===== src/rtl/pipe_hazard_ctrl_pkg.sv =====
// Shared types for the hazard controller: forward-select encoding and scoreboard entry.
// The rd field is sized for the widest supported register address (REG_AW <= 8).
package pipe_hazard_ctrl_pkg;
  localparam int FWD_REGFILE = 0;
  localparam int SB_RD_W     = 8;

  typedef logic [SB_RD_W-1:0] sb_rd_t;

  typedef struct packed {
    logic   valid;
    logic   we;
    logic   is_load;
    sb_rd_t rd;
  } sb_entry_t;
endpackage


===== src/rtl/pipe_hazard_ctrl_match.sv =====
// Per-operand forwarding match: picks the youngest in-flight stage writing the source register.
module hazard_match
  import pipe_hazard_ctrl_pkg::*;
#(
  parameter int NSTAGES = 2,
  parameter int SEL_W   = $clog2(NSTAGES+1)
) (
  input  sb_entry_t [NSTAGES-1:0] sb_i,
  input  sb_rd_t                  src_i,
  input  logic                    use_i,
  output logic      [SEL_W-1:0]   sel_o
);
  // Scan oldest to youngest so the smallest matching stage number is written last.
  always_comb begin
    sel_o = SEL_W'(FWD_REGFILE);
    if (use_i && (src_i != '0)) begin
      for (int k = NSTAGES; k >= 1; k--) begin
        if (sb_i[k-1].valid && sb_i[k-1].we && (sb_i[k-1].rd == src_i))
          sel_o = SEL_W'(k);
      end
    end
  end
endmodule


===== src/rtl/pipe_hazard_ctrl.sv =====
// In-order pipeline hazard controller: scoreboard shift, forwarding selects, load-use stall, flush.
// Define HAZARD_STATS_EN to add saturating stall/flush event counters.
module pipe_hazard_ctrl
  import pipe_hazard_ctrl_pkg::*;
#(
  parameter int NSTAGES = 2,
  parameter int REG_AW  = 5,
  parameter int CNT_W   = 32
) (
  input  logic                           clk,
  input  logic                           reset,
  input  logic                           dec_valid,
  input  logic [REG_AW-1:0]              dec_rs1,
  input  logic [REG_AW-1:0]              dec_rs2,
  input  logic                           dec_use_rs1,
  input  logic                           dec_use_rs2,
  input  logic [REG_AW-1:0]              dec_rd,
  input  logic                           dec_we,
  input  logic                           dec_is_load,
  input  logic                           br_taken,
  output logic                           stall,
  output logic                           flush,
  output logic [$clog2(NSTAGES+1)-1:0]   fwd_a_sel,
  output logic [$clog2(NSTAGES+1)-1:0]   fwd_b_sel,
  output logic [NSTAGES-1:0]             stg_valid,
  output logic [NSTAGES-1:0]             stg_we
`ifdef HAZARD_STATS_EN
  ,
  output logic [CNT_W-1:0]               stall_cnt,
  output logic [CNT_W-1:0]               flush_cnt
`endif
);
  localparam int SEL_W = $clog2(NSTAGES+1);

  sb_entry_t [NSTAGES-1:0] sb_q, sb_d;

  hazard_match #(.NSTAGES(NSTAGES), .SEL_W(SEL_W)) u_match_a (
    .sb_i(sb_q), .src_i(SB_RD_W'(dec_rs1)), .use_i(dec_use_rs1), .sel_o(fwd_a_sel)
  );

  hazard_match #(.NSTAGES(NSTAGES), .SEL_W(SEL_W)) u_match_b (
    .sb_i(sb_q), .src_i(SB_RD_W'(dec_rs2)), .use_i(dec_use_rs2), .sel_o(fwd_b_sel)
  );

  assign flush = br_taken & sb_q[0].valid;
  // A stage-1 match implies a valid writing entry, so only is_load needs checking.
  assign stall = dec_valid & ~flush & sb_q[0].is_load &
                 ((fwd_a_sel == SEL_W'(1)) | (fwd_b_sel == SEL_W'(1)));

  always_comb begin
    sb_d[0] = '0;
    if (!stall && !flush)
      sb_d[0] = '{valid: dec_valid, we: dec_we, is_load: dec_is_load, rd: SB_RD_W'(dec_rd)};
    for (int k = 1; k < NSTAGES; k++)
      sb_d[k] = sb_q[k-1];
  end

  always_ff @(posedge clk) begin
    if (reset) sb_q <= '0;
    else       sb_q <= sb_d;
  end

  always_comb begin
    for (int k = 0; k < NSTAGES; k++) begin
      stg_valid[k] = sb_q[k].valid;
      stg_we[k]    = sb_q[k].valid & sb_q[k].we;
    end
  end

`ifdef HAZARD_STATS_EN
  logic [CNT_W-1:0] stall_cnt_q, flush_cnt_q;

  always_ff @(posedge clk) begin
    if (reset) begin
      stall_cnt_q <= '0;
      flush_cnt_q <= '0;
    end else begin
      if (stall && !(&stall_cnt_q)) stall_cnt_q <= stall_cnt_q + CNT_W'(1);
      if (flush && !(&flush_cnt_q)) flush_cnt_q <= flush_cnt_q + CNT_W'(1);
    end
  end

  assign stall_cnt = stall_cnt_q;
  assign flush_cnt = flush_cnt_q;
`endif
endmodule


===== config.mk =====
export PLATFORM = ihp-sg13g2
export DESIGN_NAME = pipe_hazard_ctrl
export DESIGN_NICKNAME = d
export VERILOG_FILES = /design/src/rtl/pipe_hazard_ctrl_pkg.sv /design/src/rtl/pipe_hazard_ctrl_match.sv /design/src/rtl/pipe_hazard_ctrl.sv
export SDC_FILE = /design/constraint.sdc
export NUM_CORES = 1
export LEC_CHECK = 0
export ABC_AREA = 1
export BUFFER_PORTS_ARGS = -buffer_cell sg13g2_buf_4
export CAP_MARGIN = 40
export CORE_AREA = 18 18 81 84
export DETAILED_ROUTE_END_ITERATION = 8
export DIE_AREA = 0 0 99 102
export PLACE_DENSITY_LB_ADDON = 0.3
export SETUP_SLACK_MARGIN = 0.1
export SLEW_MARGIN = 40
export SYNTH_ARGS = -nofsm -noshare
export SYNTH_HDL_FRONTEND = slang
export SYNTH_SLANG_ARGS = --single-unit

===== constraint.sdc =====
create_clock -name clk -period 0.9 [get_ports clk]
set_input_delay 0.09 -clock clk [delete_from_list [all_inputs] [get_ports clk]]
set_output_delay 0.09 -clock clk [all_outputs]
set_load 0.01 [all_outputs]

==> results of run 1 <==
worst max path at each step:
stage	from	end	slack (ns)	cells past startpoint
2_1_floorplan	sb_d[14]$_SDFF_PP0_	sb_d[14]$_SDFF_PP0_	0.07	10
3_3_place_gp	sb_d[13]$_SDFF_PP0_	sb_d[11]$_SDFF_PP0_	-0.04	8
3_5_place_dp	sb_d[13]$_SDFF_PP0_	sb_d[14]$_SDFF_PP0_	-0.06	8
4_1_cts	sb_d[14]$_SDFF_PP0_	stall	-0.20	8
5_1_grt	sb_d[13]$_SDFF_PP0_	stall	-0.32	8
6_report	sb_d[13]$_SDFF_PP0_	stall	-0.19	8
stage by stage:
stage / setup WS (ns) / util (%) / std cells
final: -0.189 / 60.7 / 176
after floorplan: 0.0747 / - / 121
after global routing: -0.321 / 60.7 / 176
after global placement: -0.0351 / 55.0 / 161
after detailed placement: -0.0579 / 55.0 / 161
after CTS: -0.197 / 59.0 / 172
power by group through the flow:
stage          clock network [mW]  logic [mW]  registers [mW]
2_1_floorplan                   0      0.0859           0.958
6_report                    0.295       0.194           0.954
3_3_place_gp                    0       0.174           0.961
5_1_grt                     0.337       0.214           0.954
3_5_place_dp                    0       0.177           0.961
4_1_cts                     0.301       0.184           0.953
state kept, by name (all words and copies together) (netlist names):
| name | cells |
|---|---|
| sb_d | 7 |
| stg_valid | 2 |
| sb_q | 6 |
metal layers:
| layer | up-vias | share of wire [%] |
|---|---|---|
| Metal5 | - | 0 |
| Metal4 | 0 | 1.4 |
| Metal3 | 8 | 36 |
| Metal2 | 324 | 62 |
| Metal1 | 459 | - |
critical path: cells and delay by family, from the launching register on:
family        cells  cell delay [ns]
xor+xnor          1             0.09
buf+inv           2             0.11
flops             1             0.21
simple gates      5             0.40
cell usage in the layout, fill, tap and decap left out:
cell type | netlist | routed
nor2_2 | 1 | 3
inv_1 | 12 | 8
xnor2_1 | 5 | 5
a21oi_1 | 3 | 2
nor2_1 | 13 | 11
nor3_1 | 2 | 1
nand2_2 | 3 | 5
buf_4 | 0 | 29
nor3_2 | 0 | 1
buf_2 | 0 | 9
xor2_1 | 10 | 10
nor2b_2 | 0 | 1
tiehi | 1 | 15
buf_8 | 0 | 4
nor4_2 | 0 | 2
dfrbpq_2 | 0 | 9
nand2_1 | 11 | 9
nand3_1 | 5 | 5
o21ai_1 | 2 | 2
inv_2 | 3 | 8
or2_1 | 1 | 1
dfrbpq_1 | 15 | 6
buf_1 | 2 | 14
nand4_1 | 1 | 1
a21oi_2 | 0 | 1
nor2b_1 | 15 | 14
kinds of logic after synthesis:
logic type	count (synthesis)
and+or+nand+nor	54
buffers and inverters	17
xor gates and xnor gates	15
DFF	15
AOI/OAI and AO/OA	5
other	1
area by class of cell:
class                           count  area (um^2)  share of cell area (%)
Multi-Input combinational cell     74          775                    31.8
Clock inverter                      1         5.44                   0.224
Timing Repair Buffer               49          639                    26.2
Clock buffer                        7         59.9                    2.46
Tie cell                           15          109                    4.47
Sequential cell                    15          751                    30.8
Inverter                           15         96.2                    3.95
what timing repair did:
item	CTS	global route
gates resized for setup	15	12
endpoints found under the setup margin	14	15
gates cloned	0	0
pin swaps	7	10
setup buffers	3	4
==> flow_metrics.py, run 1 <==
metrics = {
    "routing": {
        "vias": 791,
        "wire_per_inst_um": 18.5,
        "routed_wl_um": 3250,
        "vias_per_cell": 4.49,
        "metal4WireLength_um": 47,
        "wl_metal2_um": 2030,
        "ant_nets": 0,
        "drtPass1Iterations": 4,
        "wl_metal3_um": 1180,
        "drt_iter0_drc": 44,
        "drc_errors": 0,
    },
    "sta": {
        "fin_ws_ns": -0.189,
        "setup_tns_ns": -2.15,
        "finClkSkew_ns": 0.00680,
        "whs_ns": 0.0483,
        "hold_viol_final": 0,
        "drv_slew": 0,
        "drv_fanout": 0,
        "setup_viol": 13,
        "rsz0062_at_grt": "yes",
        "fin_crit_ns": 1.09,
        "worst_pin_slew_ns": 0.132,
        "fmax_mhz": 918,
        "max-slew-margin-rel_pct": 94.7,
        "min_period_over_period_pct": 121,
    },
    "min_path": {
        "hold_depth": 2,
        "hp-class": "input port to flop",
        "worstHoldEndpoint": "sb_d[19]$_SDFF_PP0_",
        "worstHoldStart": "dec_is_load",
    },
    "synth": {
        "yosys-top-cells-count": "dfrbpq_1, nor2b_1, nor2_1, inv_1, nand2_1",
        "synthDistinctLibCells": 19,
        "synth_top_area_share_pct": 46.9,
        "netlist_area_um2": 1570,
        "yosysTopAreaCell": "dfrbpq_1",
        "avgSynthCellArea_um2": 14.6,
        "ys_ff_latch": 15,
        "ys_top_cells_by_area": "dfrbpq_1, xor2_1, nor2b_1",
        "synth_cells": 107,
        "synthXorXnorAreaFrac_pct": 13.9,
        "synth_comb_area_leader": "simple AND/OR/NAND/NOR gates",
        "synth_compound_area_share_pct": 2.90,
        "yosys.area_share.simple_pct": 29.3,
        "synthMuxAreaShare_pct": 0,
        "ys_warn_count": 1,
        "ys_seq_area_share_pct": 46.9,
        "ys.flop_type": "dfrbpq_1",
    },
    "setup_path": {
        "cp.required_ns": 0.81,
        "worst_path_largest_cell_delay_ns": 0.21,
        "crit_chain": "xnor2_1, nand2_1, nor2_2, nand3_1, nand2_1, nand2_2, inv_2, buf_8",
        "cp.arrival_ns": 1.00,
        "slowest_stage": "dfrbpq_2",
        "cp-end-kind": "output port",
        "r2r_cells": 10,
        "worstSetupPathType": "flop to output port",
        "timing.rr.end": "sb_d[14]$_SDFF_PP0_",
        "crit_fanout": 3,
        "cp-start-kind": "flop",
        "rr_startpoint": "sb_d[13]$_SDFF_PP0_",
        "crit_top_cell": "nand2_1",
        "rrSetupSlack_ns": -0.18,
    },
    "floorplanning": {
        "dieArea_um2": 10100,
        "start_util_pct": 39.0,
        "die-width_um": 99,
        "core_um2": 4010,
        "nWellTaps": 0,
        "die_h_um": 102,
        "ioPinCount": 33,
        "rows": 17,
    },
    "power": {
        "p_leak_nw": 117,
        "total_power_mw": 1.44,
        "clock_power_share_pct": 20.4,
        "power.density_nw_per_um2": 592,
        "p_comb_share_pct": 13.4,
        "ir_worst_vdd_mv": 4.66,
        "seqPwrFrac_pct": 66.1,
        "power.internal_mw": 1.19,
        "power_switching_uw": 253,
        "swShare_pct": 17.5,
    },
    "clock_network": {
        "cts_hold_buf": 0,
        "htreeDepth": 2,
        "cts_buffer_depth": 2,
        "clkSlewWorstSetupHoldPaths_ns": 0.05,
        "cts_buffers": 5,
        "clock_sinks": 15,
        "cts_tree": "done",
        "root_buffer": "buf_2",
        "clk_latency_ns": 0.18,
    },
    "flow_run": {
        "cap_violations": 0,
    },
    "layout": {
        "diodes": 0,
        "num-fill-cells": 213,
        "area_growth_pct": 55.5,
        "drive_gt1_share_pct": 40.9,
        "finalInstanceArea_um2": 2430,
        "nets": 198,
    },
    "global_routing": {
        "gr-usage-all-layers_pct": 4.99,
        "grt_pass1_wl_um": 5430,
        "antenna_found_initial": 0,
        "grt-ovfl-total": 0,
        "grt_max_degree": 9,
        "use_metal2_pct": 13.9,
        "use_metal4_pct": 0,
        "gr-usage-metal3_pct": 6.80,
        "top_usage_layer": "Metal2",
        "grt_pass1_vias": 872,
    },
    "placed_design": {
        "routabilityCongestion": 0.494,
        "detailed_place_hpwl_um": 2630,
        "dpl-instance-area_um2": 2210,
        "portBuffers": 32,
    },
    "outcome": {
        "status": "finished, violations left",
        "violations": "setup timing",
    },
}
No activity file was read; power rests on OpenSTA's default activity.
==> run 2: changes to the inputs <==
--- a/config.mk
+++ b/config.mk
@@ -12,7 +12,7 @@
 export DETAILED_ROUTE_END_ITERATION = 8
 export DIE_AREA = 0 0 99 102
 export PLACE_DENSITY_LB_ADDON = 0.3
-export SETUP_SLACK_MARGIN = 0.1
+export SETUP_SLACK_MARGIN = 0.15
 export SLEW_MARGIN = 40
 export SYNTH_ARGS = -nofsm -noshare
 export SYNTH_HDL_FRONTEND = slang
==> run 2 against run 1 <==
Compared with the run above: the run still ends with setup timing unresolved; total power increased by 0.73%; count of clock-buffer cells in the layout did not move; sequential share of layout area decreased by 0.76 points; non-clock buffer count unchanged; first-iteration DRC count fell by 27%; critical endpoint unchanged; highest routed layer unchanged.
==> flow_metrics.py, run 2 (same netlist as run 1, synthesis figures left out) <==
metrics = {
    "routing": {
        "drt_iter0_drc": 32,
        "metal4WireLength_um": 71,
        "wire_per_inst_um": 19.5,
        "routed_wl_um": 3440,
        "wl_metal2_um": 2160,
        "wl_metal3_um": 1210,
        "drtPass1Iterations": 4,
        "vias_per_cell": 4.56,
        "vias": 803,
        "drc_errors": 0,
        "ant_nets": 0,
    },
    "global_routing": {
        "grt-ovfl-total": 0,
        "use_metal2_pct": 13.9,
        "use_metal4_pct": 0,
        "gr-usage-all-layers_pct": 5.00,
        "antenna_found_initial": 0,
        "grt_pass1_wl_um": 5440,
        "grt_max_degree": 9,
        "gr-usage-metal3_pct": 6.80,
        "grt_pass1_vias": 873,
        "top_usage_layer": "Metal2",
    },
    "clock_network": {
        "root_buffer": "buf_2",
        "cts_hold_buf": 0,
        "cts_buffer_depth": 2,
        "cts_buffers": 5,
        "htreeDepth": 2,
        "clkSlewWorstSetupHoldPaths_ns": 0.05,
        "clock_sinks": 15,
        "clk_latency_ns": 0.18,
        "cts_tree": "done",
    },
    "setup_path": {
        "rrSetupSlack_ns": -0.20,
        "crit_top_cell": "nand2_1",
        "cp.required_ns": 0.81,
        "cp-end-kind": "output port",
        "worstSetupPathType": "flop to output port",
        "worst_path_largest_cell_delay_ns": 0.21,
        "slowest_stage": "dfrbpq_2",
        "crit_fanout": 3,
        "cp-start-kind": "flop",
        "crit_chain": "xnor2_1, nand2_1, nor2_2, nand3_1, nand2_1, nand2_2, inv_2, buf_8",
        "cp.arrival_ns": 1.03,
    },
    "sta": {
        "whs_ns": 0.0494,
        "fmax_mhz": 897,
        "setup_viol": 13,
        "drv_fanout": 0,
        "fin_crit_ns": 1.12,
        "finClkSkew_ns": 0.00720,
        "max-slew-margin-rel_pct": 94.7,
        "min_period_over_period_pct": 124,
        "worst_pin_slew_ns": 0.133,
        "rsz0062_at_grt": "yes",
        "drv_slew": 0,
        "fin_ws_ns": -0.215,
        "hold_viol_final": 0,
    },
    "min_path": {
        "hp-class": "input port to flop",
    },
    "floorplanning": {
        "core_um2": 4010,
        "nWellTaps": 0,
        "start_util_pct": 39.0,
        "die_h_um": 102,
        "die-width_um": 99,
        "ioPinCount": 33,
        "dieArea_um2": 10100,
        "rows": 17,
    },
    "layout": {
        "largest_reg_flops": 7,
        "num-fill-cells": 212,
        "final_common_cell": "buf_4",
        "diodes": 0,
        "area_growth_pct": 59.8,
        "multiInputGateArea_um2": 778,
        "regArea_um2": 753,
        "drive_gt1_share_pct": 42.6,
        "nets": 198,
        "final_cell_mix": "buf_4, tiehi, nor2b_1",
    },
    "power": {
        "ir_worst_vdd_mv": 4.63,
        "power.density_nw_per_um2": 581,
        "total_power_mw": 1.45,
        "p_leak_nw": 115,
    },
    "placed_design": {
        "portBuffers": 32,
        "routabilityCongestion": 0.494,
        "post-place-ws_ns": -0.0579,
        "detailed_place_hpwl_um": 2630,
    },
    "outcome": {
        "status": "finished, violations left",
        "violations": "setup timing",
    },
    "flow_run": {
        "cap_violations": 0,
    },
}
[run 2: cell types whose count changed in the layout (fill, tap and decap cells not counted)]
cell,delta
buf_1,-1
buf_2,-1
buf_4,-3
buf_8,+5
dfrbpq_1,-1
dfrbpq_2,+1
inv_2,-1
inv_4,+1
nand2_1,-1
nand2_2,+1
[run 2: layout make-up]
type	count	area share [%]
timing repair buffer	49	27.8
clock inverter	1	0.218
multi-input combinational	74	31.1
inverter	15	3.99
sequential	15	30.1
clock buffer	7	2.39
tie	15	4.35
[run 2: metal layers]
metal,share of wire (%),vias up
Metal1,-,459
Metal5,0,-
Metal2,63,335
Metal3,35,9
Metal4,2.1,0
[run 2: path summary, 6_finish.rpt]
kind                    endpoint                 from  cells after the start
max                        stall  sb_d[11]$_SDFF_PP0_                      8
min          sb_d[19]$_SDFF_PP0_          dec_is_load                      2
max reg2reg  sb_d[14]$_SDFF_PP0_  sb_d[11]$_SDFF_PP0_                     10
min reg2reg  sb_q[20]$_SDFF_PP0_  sb_d[20]$_SDFF_PP0_                      1
[run 2: repair_timing]
action / 4_1_cts / 5_1_grt
setup buffers: 4 / 3
gates resized for setup: 20 / 16
setup endpoints to repair: 15 / 16
pin swaps: 7 / 10
[run 2: stage by stage]
stage / setup TNS (ns) / instances / area, um^2 / util, %
2_1_floorplan: 0 / 121 / 1680 / -
3_3_place_gp: -0.287 / 161 / 2210 / 55.0
3_5_place_dp: -0.470 / 161 / 2210 / 55.0
4_1_cts: -1.72 / 173 / 2390 / 59.6
5_1_grt: -3.92 / 176 / 2500 / 62.4
6_report: -2.43 / 176 / 2500 / 62.4
[run 2: where the power goes]
part	internal [mW]	switching, mW
clock	0.138	0.157
sequential	0.940	0.0150
combinational	0.117	0.0860
[run 2: critical path, delay by kind of cell (launching register included)]
kind	cells	cell delay, ns
xor+xnor	1	0.10
buf+inv	2	0.11
flops	1	0.21
simple gates	5	0.43
==> run 3: changes to the inputs <==
--- a/config.mk
+++ b/config.mk
@@ -8,9 +8,10 @@
 export ABC_AREA = 1
 export BUFFER_PORTS_ARGS = -buffer_cell sg13g2_buf_4
 export CAP_MARGIN = 40
-export CORE_AREA = 18 18 81 84
+export CORE_AREA = 25 25 88 91
+export CTS_BUF_LIST = sg13g2_buf_8
 export DETAILED_ROUTE_END_ITERATION = 8
-export DIE_AREA = 0 0 99 102
+export DIE_AREA = 0 0 113 116
 export PLACE_DENSITY_LB_ADDON = 0.3
 export SETUP_SLACK_MARGIN = 0.15
 export SLEW_MARGIN = 40
==> run 3 against run 2 <==
Compared with the run above: the flow still finishes with violations (setup timing); count of clock-buffer cells in the layout shrank 2; die area grew 30%; maximum frequency grew 6.4%; largest power group unchanged; critical path depth is the same; clock power grew 110%; flip-flop and latch count is the same; non-clock buffer count shrank 2; clock skew shrank 0.0048 ns; combinational power shrank 5%; register-to-register slack gained 0.07 ns.
==> flow_metrics.py, run 3 (same netlist as run 1, synthesis figures left out) <==
metrics = {
    "outcome": {
        "violations": "setup timing",
        "status": "finished, violations left",
    },
    "setup_path": {
        "worstSetupPathType": "flop to output port",
        "r2r_cells": 9,
        "cp-start-kind": "flop",
        "worst_path_largest_cell_delay_ns": 0.19,
        "cp.arrival_ns": 0.96,
        "slowest_stage": "dfrbpq_2",
        "crit_chain": "buf_1, xor2_1, nor3_2, nand3_1, nand2_1, nand2_2, inv_2, buf_8",
        "crit_fanout": 3,
        "cp.required_ns": 0.81,
        "cp-end-kind": "output port",
    },
    "layout": {
        "final_common_cell": "buf_4",
        "instances_no_fill": 174,
        "nets": 196,
        "largest_reg_flops": 7,
        "num-fill-cells": 224,
        "drive_gt1_share_pct": 41.4,
        "diodes": 0,
        "area_growth_pct": 58.6,
        "final_cell_mix": "buf_4, nor2b_1, tiehi",
        "finalInstanceArea_um2": 2480,
    },
    "min_path": {
        "hp-class": "input port to flop",
        "hold_depth": 2,
    },
    "sta": {
        "fmax_mhz": 954,
        "fin_ws_ns": -0.148,
        "min_period_over_period_pct": 116,
        "max-slew-margin-rel_pct": 94.2,
        "finClkSkew_ns": 0.00244,
        "worst_pin_slew_ns": 0.144,
        "setup_viol": 13,
        "setup_tns_ns": -1.51,
        "drv_fanout": 0,
        "rsz0062_at_grt": "yes",
        "drv_slew": 0,
        "hold_viol_final": 0,
        "fin_crit_ns": 1.05,
    },
    "routing": {
        "vias_per_cell": 4.53,
        "routed_wl_um": 3500,
        "drtPass1Iterations": 4,
        "vias": 788,
        "ant_nets": 0,
        "wire_per_inst_um": 20.1,
        "drc_errors": 0,
        "drt_iter0_drc": 56,
    },
    "floorplanning": {
        "die_h_um": 116,
        "nWellTaps": 0,
        "rows": 17,
        "die-width_um": 113,
        "ioPinCount": 33,
        "start_util_pct": 39.0,
        "core_um2": 4010,
        "dieArea_um2": 13100,
    },
    "placed_design": {
        "routabilityCongestion": 0.536,
        "dp_cells": 159,
        "dpl-instance-area_um2": 2190,
        "detailed_place_hpwl_um": 2850,
        "post-place-ws_ns": -0.0677,
        "portBuffers": 32,
    },
    "clock_network": {
        "cts_buffer_depth": 2,
        "cts_tree": "done",
        "cts_buffers": 5,
        "htreeDepth": 2,
        "clock_sinks": 15,
        "root_buffer": "buf_8",
        "clkSlewWorstSetupHoldPaths_ns": 0.03,
        "clk_latency_ns": 0.14,
    },
    "power": {
        "total_power_mw": 1.78,
        "p_leak_nw": 113,
        "power.density_nw_per_um2": 715,
        "ir_worst_vdd_mv": 10.4,
    },
    "global_routing": {
        "gr-usage-all-layers_pct": 4.04,
        "grt_max_degree": 9,
        "grt-ovfl-total": 0,
        "grt_pass1_vias": 827,
        "antenna_found_initial": 0,
        "grt_pass1_wl_um": 5420,
    },
    "flow_run": {
        "cap_violations": 0,
    },
}
[run 3: changes by cell type in the layout (fill, tap and decap cells not counted), moves of 2 or more]
cell / change
buf_1: -3
buf_2: -3
inv_1: +3
buf_4: +2
[run 3: final timing paths]
kind                               to  slack (ns)                start
hold reg to reg   sb_q[20]$_SDFF_PP0_        0.28  sb_d[20]$_SDFF_PP0_
hold / removal    sb_d[13]$_SDFF_PP0_         0.1            dec_rd[2]
setup reg to reg  sb_d[11]$_SDFF_PP0_       -0.13  sb_d[13]$_SDFF_PP0_
setup / recovery                stall       -0.15  sb_d[13]$_SDFF_PP0_
[run 3: routing by layer]
metal / track usage, % / routed length, um / vias to the layer above / part of all wire, %
Metal5: 0 / 0 / - / 0
Metal4: 0 / 39 / 0 / 1.1
Metal3: 5.82 / 1370 / 6 / 39
Metal2: 10.8 / 2090 / 325 / 60
Metal1: - / - / 457 / -
[run 3: worst max-delay path: cells and delay by family, from the launching register on]
family | cells | cell delay [ns]
XOR/XNOR | 1 | 0.10
buffers and inverters | 3 | 0.18
flip-flops | 1 | 0.19
AND/OR/NAND/NOR | 4 | 0.34
[run 3: per-stage QoR]
step / util (%) / hold slack [ns]
2_1_floorplan: - / 0.143
3_3_place_gp: 54.7 / 0.244
3_5_place_dp: 54.7 / 0.244
4_1_cts: 60.7 / 0.0921
5_1_grt: 61.9 / 0.0915
6_report: 61.9 / 0.0991
[run 3: final cells by class]
class | instances | area [um^2] | area share (%)
multi-input cells | 74 | 775 | 31.2
flip-flops and latches | 15 | 753 | 30.3
repair buffers | 47 | 619 | 24.9
clock buffers | 5 | 118 | 4.75
tie cells | 15 | 109 | 4.38
inverters | 15 | 94.3 | 3.80
clock inverters | 3 | 16.3 | 0.657
[run 3: report_power, final]
| part | internal, mW | total, mW | switching, mW |
|---|---|---|---|
| registers | 0.946 | 0.961 | 0.0145 |
| logic | 0.109 | 0.192 | 0.0826 |
| clock network | 0.418 | 0.624 | 0.206 |
[run 3: what timing repair did]
action / CTS / global route
endpoints found under the setup margin: 13 / 16
setup buffers: 6 / 1
hold buffers: 0 / 0
gates resized for setup: 13 / 14
pin swaps: 9 / 10
